## src/rtl/mem_port_arbiter.sv

```systemverilog
`default_nettype none
// ============================================================================
//  Module      : mem_port_arbiter
//  Description : Two-port round-robin arbiter and sequencer for a shared
//                single-port byte RAM. Grants one access per cycle. Each
//                access is registered onto the RAM bus one cycle later, and
//                its read data is returned with an ack two cycles after grant.
//  Revision    : 1.0  initial release
// ============================================================================
module mem_port_arbiter #(
    parameter int WIDTH         = 8,
    parameter int RAM_ADDR_BITS = 8
) (
    input  logic                     clk,
    input  logic                     reset,

    input  logic                     p0_req,
    input  logic                     p0_we,
    input  logic [RAM_ADDR_BITS-1:0] p0_adr,
    input  logic [WIDTH-1:0]         p0_wdata,
    output logic                     p0_gnt,
    output logic                     p0_ack,

    input  logic                     p1_req,
    input  logic                     p1_we,
    input  logic [RAM_ADDR_BITS-1:0] p1_adr,
    input  logic [WIDTH-1:0]         p1_wdata,
    output logic                     p1_gnt,
    output logic                     p1_ack,

    output logic [WIDTH-1:0]         rdata,

    output logic                     mem_en,
    output logic                     mem_memwrite,
    output logic [RAM_ADDR_BITS-1:0] mem_adr,
    output logic [WIDTH-1:0]         mem_writedata,
    input  logic [WIDTH-1:0]         mem_memdata
);

    localparam logic c_PORT0 = 1'b0;
    localparam logic c_PORT1 = 1'b1;

    // Priority pointer: names the port that wins when both request.
    logic                     ptr_q,        ptr_d;

    // Issue stage: access currently presented to the RAM.
    logic                     mem_en_q,     mem_en_d;
    logic                     memwrite_q,   memwrite_d;
    logic [RAM_ADDR_BITS-1:0] adr_q,        adr_d;
    logic [WIDTH-1:0]         wdata_q,      wdata_d;
    logic                     iss_valid_q,  iss_valid_d;
    logic                     iss_port_q,   iss_port_d;

    // Response stage: captured read data and per-port completion pulses.
    logic [WIDTH-1:0]         rdata_q,      rdata_d;
    logic                     ack0_q,       ack0_d;
    logic                     ack1_q,       ack1_d;

    logic                     w_gnt0;
    logic                     w_gnt1;
    logic                     w_grant_any;

    // Grant decision: a lone requester wins, a tie goes to the pointer's port.
    // Only the req inputs steer the decision so an undriven idle port's other
    // inputs cannot leak into the grant.
    always_comb begin
        w_gnt0 = 1'b0;
        w_gnt1 = 1'b0;
        if (!reset) begin
            if (p0_req && p1_req) begin
                if (ptr_q == c_PORT1) begin
                    w_gnt1 = 1'b1;
                end else begin
                    w_gnt0 = 1'b1;
                end
            end else if (p0_req) begin
                w_gnt0 = 1'b1;
            end else if (p1_req) begin
                w_gnt1 = 1'b1;
            end
        end
    end

    assign w_grant_any = w_gnt0 | w_gnt1;

    // Next-state for pointer, issue stage and response stage.
    always_comb begin
        ptr_d       = ptr_q;
        mem_en_d    = w_grant_any;
        memwrite_d  = 1'b0;
        adr_d       = adr_q;
        wdata_d     = wdata_q;
        iss_valid_d = w_grant_any;
        iss_port_d  = iss_port_q;

        // The winner's request moves into the issue stage and the pointer
        // passes to the other port so a persistent pair alternates.
        if (w_gnt0) begin
            memwrite_d = p0_we;
            adr_d      = p0_adr;
            wdata_d    = p0_wdata;
            iss_port_d = c_PORT0;
            ptr_d      = c_PORT1;
        end else if (w_gnt1) begin
            memwrite_d = p1_we;
            adr_d      = p1_adr;
            wdata_d    = p1_wdata;
            iss_port_d = c_PORT1;
            ptr_d      = c_PORT0;
        end

        // The RAM answered at the negedge inside the issue cycle; capture it
        // and signal completion to whichever port owned that access.
        rdata_d = rdata_q;
        ack0_d  = 1'b0;
        ack1_d  = 1'b0;
        if (iss_valid_q) begin
            rdata_d = mem_memdata;
            ack0_d  = (iss_port_q == c_PORT0);
            ack1_d  = (iss_port_q == c_PORT1);
        end
    end

    // State registers; reset discards any in-flight access.
    always_ff @(posedge clk) begin
        if (reset) begin
            ptr_q       <= c_PORT0;
            mem_en_q    <= 1'b0;
            memwrite_q  <= 1'b0;
            adr_q       <= '0;
            wdata_q     <= '0;
            iss_valid_q <= 1'b0;
            iss_port_q  <= c_PORT0;
            rdata_q     <= '0;
            ack0_q      <= 1'b0;
            ack1_q      <= 1'b0;
        end else begin
            ptr_q       <= ptr_d;
            mem_en_q    <= mem_en_d;
            memwrite_q  <= memwrite_d;
            adr_q       <= adr_d;
            wdata_q     <= wdata_d;
            iss_valid_q <= iss_valid_d;
            iss_port_q  <= iss_port_d;
            rdata_q     <= rdata_d;
            ack0_q      <= ack0_d;
            ack1_q      <= ack1_d;
        end
    end

    assign p0_gnt        = w_gnt0;
    assign p1_gnt        = w_gnt1;
    assign p0_ack        = ack0_q;
    assign p1_ack        = ack1_q;
    assign rdata         = rdata_q;
    assign mem_en        = mem_en_q;
    assign mem_memwrite  = memwrite_q;
    assign mem_adr       = adr_q;
    assign mem_writedata = wdata_q;

endmodule
`default_nettype wire

```

## config.mk

```make
export PLATFORM = asap7
export DESIGN_NAME = mem_port_arbiter
export DESIGN_NICKNAME = d
export VERILOG_FILES = /design/src/rtl/mem_port_arbiter.sv
export SDC_FILE = /design/constraint.sdc
export NUM_CORES = 1
export LEC_CHECK = 0
export ABC_AREA = 0
export BUFFER_PORTS_ARGS = -buffer_cell BUFx4_ASAP7_75t_R
export CAP_MARGIN = 20
export CORE_ASPECT_RATIO = 0.6
export CORE_UTILIZATION = 47
export CORNER = WC
export CTS_CLUSTER_SIZE = 25
export DETAILED_ROUTE_END_ITERATION = 16
export GPL_TIMING_DRIVEN = 0
export PLACE_DENSITY = 0.82
export SLEW_MARGIN = 20
export SYNTH_ARGS = -nofsm -noshare
export SYNTH_HDL_FRONTEND = slang
export SYNTH_SLANG_ARGS = --single-unit
```

## constraint.sdc

```tcl
# times in ps, capacitances in fF
create_clock -name clk -period 391 [get_ports clk]
set_clock_uncertainty 15 [all_clocks]
set_input_delay 78.2 -clock clk [delete_from_list [all_inputs] [get_ports clk]]
set_output_delay 78.2 -clock clk [all_outputs]
set_load 2 [all_outputs]
```

==> results by group, run 1 <==
Power
  • Int Power: 0.000128 W
  • Sequential power share: a little under half
  • Sw Pwr: around 0.000043 W
  • Clock power frac: around a quarter
  • Power Dens Cells: roughly 5800 nW/um^2
  • Lkg Pwr: roughly 400 nW
  • Peak supply drop: 0.00180 V
  • Gate power share: ~27%
  • Tot Pwr: between 0.00015 and 0.0002 W
  • Sw frac: around 25%

Floorplan
  • Num ports: 76
  • Std-Cell Rows: 18
  • Die Ht: 7.04 um
  • Die Span X: about 10 um
  • Core Footprint: 40.7 um^2
  • Initial Util: slightly below 50%
  • Die Footprint: approximately 73 um^2

Route
  • Final WL: about 460 um
  • Routed Antenna Nets: 0
  • Via density: just under 6
  • DRC viols: 0
  • Wire per inst: roughly 1.6 um
  • M3 WL post-DR: 170 um
  • DRT Pass-1 Iters: 4
  • Routed length on M2: between 150 and 200 um
  • Drt initial violations: 70
  • DR WL M4: 46 um
  • DR vias: around 1.6k

Cells and area
  • Diode count: 0
  • Commonest cells after routing, fill and taps aside: 74 x BUFx4, 33 x INVx1, 30 x DFFHQNx1
  • Commonest non-fill, non-tap cell in the layout: BUFx4
  • Layout area overhead: 48.4%
  • Share of cells above drive strength 1: between 60% and 70%
  • Fin util: 72.7%
  • Final #Nets: ~300
  • Finished Layout Cells: around 280

Min path
  • Hold Crit Class: in2reg

Synth
  • Syn Nets: about 200
  • Avg Inst Size Synth: between 0.1 and 0.15 um^2
  • Number of synthesized register bits: 30
  • Post-synthesis sequential area ratio: 43.9%
  • Cell Area, Synth: ~20 um^2
  • Mapped Cells: 160
  • Post-synth cell types: 16
  • Warnings, synthesis: 1

Worst setup path
  • Req. time, crit path: 298 ps
  • Critical path class: reg2out
  • WP data arrival: between 200 and 300 ps
  • Startpoint types: register
  • Critical path endpoint category: output pin
  • CP max FO: 5

Global route
  • Largest net degree at the start of global routing: 11
  • First-pass GRT wire length: 734 um
  • Vias in the first global route: roughly 1.6k
  • Overflow after GRT: 0
  • Global-route usage over all layers: 7.84%

CTS
  • H-tree Lvls: 2
  • Hold-fix buffers, CTS: 0
  • CTS clock-pin slew for the worst setup and hold paths: about 43 ps
  • CTS buffer count: 5
  • TritonCTS Sinks: 30
  • Clock latency on the worst-skew pair: approximately 75 ps
  • Root Buffer: BUFx2
  • Max clock buf depth: 2
  • CTS tree: built

Run status
  • Status: completed

Timing
  • Fmax achieved: 2.66 GHz
  • Period Utilization, post-route: 96.1%
  • Setup violators final: 0
  • Pins Over Slew Limit: 0
  • Worst Tran Pin Value: 66.1 ps
  • Count of final hold-check violations: 0
  • Headroom to the max-slew limit: 79.3%
  • RSZ-0062 raised after global routing: false
  • Crit path time final: between 300 and 400 ps

Placement
  • Post-DP HPWL: 367 um
  • Placed insts: 271
  • IO Port Bufs: 75
  • Final GP Congestion: a little over 0.5

Run
  • MaxCap Viol Count: 0
==> layer usage <==
| layer | share of wire, % | global-route usage [%] | up-vias |
|---|---|---|---|
| M1 | - | - | 689 |
| M2 | 43 | 18.6 | 786 |
| M3 | 37 | 12.1 | 115 |
| M4 | 10 | 3.80 | 51 |
| M5 | 9.0 | 4.67 | 0 |
| M6 | 0 | 0 | 0 |
| M7 | 0 | 0 | - |
==> cells by family (layout without fill, tap and decap cells) <==
kind of cell           count (synthesis)  in the layout  share of synthesized area, %
buffers and inverters                 55            143                          16.4
AOI/OAI and AO/OA                     29             29                          19.2
DFF                                   30             30                          43.9
and+or+nand+nor                       46             46                          20.5
==> layout make-up <==
| class | count | area [um^2] |
|---|---|---|
| buffer | 18 | 1.36 |
| clock buffer | 8 | 0.714 |
| fill | 228 | 11.1 |
| inverter | 35 | 1.60 |
| multi-input combinational | 75 | 7.90 |
| sequential | 30 | 8.75 |
| tap | 36 | 1.05 |
| timing repair buffer | 82 | 8.18 |
==> final timing paths <==
kind                                              start                 endpoint  slack (ps)  cells after the start
worst min-delay path                              reset        p1_ack$_SDFF_PP0_          26                      3
worst max-delay path                 ptr_q$_SDFFE_PP0P_                   p0_gnt          15                      4
worst min register to register  iss_port_q$_SDFFE_PP0P_        p0_ack$_SDFF_PP0_          78                      1
worst max register to register       ptr_q$_SDFFE_PP0P_  mem_adr[4]$_SDFFE_PP0P_          45                      5
==> sequential cells by signal, indices dropped and copies added, names as in the netlist <==
| register | flops |
|---|---|
| mem_adr | 8 |
| mem_memwrite | 1 |
| iss_valid_q | 1 |
| iss_port_q | 1 |
| ptr_q | 1 |
| p0_ack | 1 |
| rdata | 8 |
| p1_ack | 1 |
| mem_writedata | 8 |
==> critical path: stages, from the launching register on <==
cell and delay [ps]:
DFFHQNx1 88, OA21x2 51, NAND2x2 24, INVx4 16, BUFx4f 29
==> power by group through the flow <==
stage / logic (W) / registers, W / clock network, W
final: 0.0000466 / 0.0000798 / 0.0000451
after global routing: 0.0000487 / 0.0000801 / 0.0000480
after CTS: 0.0000471 / 0.0000798 / 0.0000452
after detailed placement: 0.0000465 / 0.0000826 / 0
after global placement: 0.0000462 / 0.0000826 / 0
after floorplan: 0.0000244 / 0.0000824 / 0
==> Yosys cell counts, drive strengths merged <==
cell type,count,share of area (%)
OA21,2,1.0
NOR2,1,0.44
OR3,1,0.44
DFFHQN,30,44
AO32,1,0.59
AO221,16,12
OA211,10,5.9
AND2,17,7.5
OR2,9,4.0
INV,35,7.9
BUF,20,8.5
NAND2,1,0.73
AND3,17,7.5
==> stage by stage <==
stage | setup slack [ps] | cell area [um^2] | setup TNS, ps | hold WS [ps]
finish | 15.3 | 29.6 | 0 | 26.4
global route | 1.47 | 29.6 | 0 | 21.6
CTS | -25.4 | 29.5 | -25.4 | 25.0
detailed placement | -10.8 | 28.6 | -10.8 | 80.1
global placement | -9.40 | 28.6 | -9.40 | 81.1
floorplan | 77.3 | 19.9 | 0 | 73.2
==> repair_timing <==
action                     in CTS  in global routing
setup buffers                   3                  4
gates resized for setup         1                  3
pin swaps                       1                  2
setup endpoints to repair       3                  2
(Power assumes the default switching activity.)
==> run 2, diff against run 1 <==
--- a/config.mk
+++ b/config.mk
@@ -9,12 +9,13 @@
 export BUFFER_PORTS_ARGS = -buffer_cell BUFx4_ASAP7_75t_R
 export CAP_MARGIN = 20
 export CORE_ASPECT_RATIO = 0.6
-export CORE_UTILIZATION = 47
+export CORE_UTILIZATION = 30
 export CORNER = WC
 export CTS_CLUSTER_SIZE = 25
 export DETAILED_ROUTE_END_ITERATION = 16
+export GPL_ROUTABILITY_DRIVEN = 0
 export GPL_TIMING_DRIVEN = 0
-export PLACE_DENSITY = 0.82
+export PLACE_DENSITY = 0.58
 export SLEW_MARGIN = 20
 export SYNTH_ARGS = -nofsm -noshare
 export SYNTH_HDL_FRONTEND = slang
==> results by group, run 2 (synthesis results as in run 1) <==
Floorplan
  • Die Ht: between 8 and 9 um
  • Die Footprint: between 100 and 150 um^2
  • Num ports: 76
  • Core Footprint: 65.1 um^2
  • Std-Cell Rows: 23
  • Die Span X: about 13 um
  • Initial Util: between 30% and 40%

Timing
  • Fmax achieved: approximately 2.7 GHz
  • Pins Over Slew Limit: 0
  • Worst Tran Pin Value: around 70 ps
  • Hold_ws: between 20 and 30 ps
  • Setup violators final: 0
  • Count of final hold-check violations: 0
  • Period Utilization, post-route: a little over nine tenths
  • RSZ-0062 raised after global routing: false
  • Crit path time final: 373 ps
  • Setup_tns: 0 ps
  • Headroom to the max-slew limit: approximately four fifths

Min path
  • Hold Crit Class: in2reg
  • Min-delay src: reset

Worst setup path
  • WP data arrival: 280 ps
  • Critical path endpoint category: output pin
  • CP Cell Sequence: INVx1 > OA211x2 > BUFx4
  • Peak per-stage delay on the critical path: 87 ps
  • Worst r2r src: ptr_q$_SDFFE_PP0P_
  • CP max FO: 3
  • Worst setup startpoint: ptr_q$_SDFFE_PP0P_
  • Startpoint types: register
  • Worst reg2reg setup slack: approximately 19 ps
  • Reg2Reg Capture Point: mem_writedata[1]$_SDFFE_PP0P_
  • Slowest-stage cell, CP: DFFHQNx1
  • Critical path destination: p1_gnt
  • Req. time, crit path: slightly below 300 ps
  • Critical path class: reg2out
  • Worst reg2reg path depth: 7

Power
  • Power Dens Cells: slightly below 6000 nW/um^2
  • Lkg Pwr: 403 nW
  • Peak supply drop: around 0.0027 V

Placement
  • Area post-placement: 28.9 um^2
  • Placed insts: 281
  • Post-DP HPWL: about 370 um
  • IO Port Bufs: 75

Cells and area
  • Finished Layout Cells: 293
  • Commonest non-fill, non-tap cell in the layout: BUFx4
  • Share of cells above drive strength 1: roughly three fifths
  • Layout area overhead: 49.7%
  • Final #Nets: slightly below 300
  • Cell area after layout: between 20 and 30 um^2
  • Register Area: roughly 8.7 um^2
  • Diode count: 0
  • Number of fill cells in the layout: around 360
  • Area of the multi-input gates: approximately 7.9 um^2
  • Commonest cells after routing, fill and taps aside: 74 x BUFx4, 33 x INVx1, 30 x DFFHQNx1

Route
  • DR vias: ~1.6k
  • M3 WL post-DR: 168 um
  • Routed length on M2: around 210 um
  • Wire per inst: ~1.6 um
  • DR WL M4: 76 um
  • DRC viols: 0
  • Final WL: a little under 500 um
  • Via density: ~5.4
  • DRT Pass-1 Iters: 2
  • Drt initial violations: 52
  • Routed Antenna Nets: 0

CTS
  • TritonCTS Sinks: 30
  • CTS clock-pin slew for the worst setup and hold paths: 46 ps
  • Max clock buf depth: 2
  • Root Buffer: BUFx2
  • Clock latency on the worst-skew pair: 74 ps
  • CTS tree: built
  • H-tree Lvls: 2
  • CTS buffer count: 5

Global route
  • Global-route usage over all layers: under 10%
  • Largest net degree at the start of global routing: 11
  • Overflow after GRT: 0
  • Vias in the first global route: 1,563
  • First-pass GRT wire length: approximately 740 um

Run
  • MaxCap Viol Count: 0

Run status
  • Status: completed
[run 2: per-stage QoR]
step                setup WS (ps)  power (W)  utilization (%)
floorplan                    77.3   0.000107                -
global placement            -13.0   0.000129             44.4
detailed placement          -14.6   0.000129             44.4
CTS                          5.48   0.000176             45.7
global route               0.0815   0.000181             45.8
finish                       18.2   0.000174             45.8
[run 2: layout make-up]
cell class	count	share of cell area, %
Buffer	18	4.55
Clock buffer	8	2.54
Inverter	35	5.38
Multi-Input combinational cell	75	26.5
Sequential cell	30	29.3
Tap cell	46	4.50
Timing Repair Buffer	81	27.2
[run 2: repair_timing]
action / CTS / global route
endpoints found under the setup margin: 3 / 5
pin swaps: 2 / 1
setup buffers: 5 / 1
hold buffers: 0 / 0
resized for setup: 3 / 1
[run 2: per-layer routing]
metal / vias up / track usage (%) / part of all wire [%]
M1: 687 / - / -
M2: 763 / 14.1 / 44
M3: 104 / 8.43 / 35
M4: 38 / 4.48 / 16
M5: 0 / 2.23 / 5.6
M6: 0 / 0 / 0
M7: - / 0 / 0
[run 2: worst max-delay path, delay by kind of cell (launching register included)]
kind            cells  cell delay, ps
compound gates      1              53
buf+inv             2              65
flops               1              87
[run 2: how the worst min path moves through the flow]
stage / cells after the start / end
2_1_floorplan: 1 / p0_ack$_SDFF_PP0_
3_3_place_gp: 1 / p0_ack$_SDFF_PP0_
3_5_place_dp: 1 / p0_ack$_SDFF_PP0_
4_1_cts: 3 / p1_ack$_SDFF_PP0_
5_1_grt: 3 / p1_ack$_SDFF_PP0_
6_report: 3 / p1_ack$_SDFF_PP0_
[run 2: power breakdown]
part	leakage [nW]	switching, W	total, W	internal (W)
clock	11.8	0.0000240	0.0000481	0.0000241
combinational	306	0.0000175	0.0000465	0.0000287
sequential	85.6	0.00000162	0.0000798	0.0000781
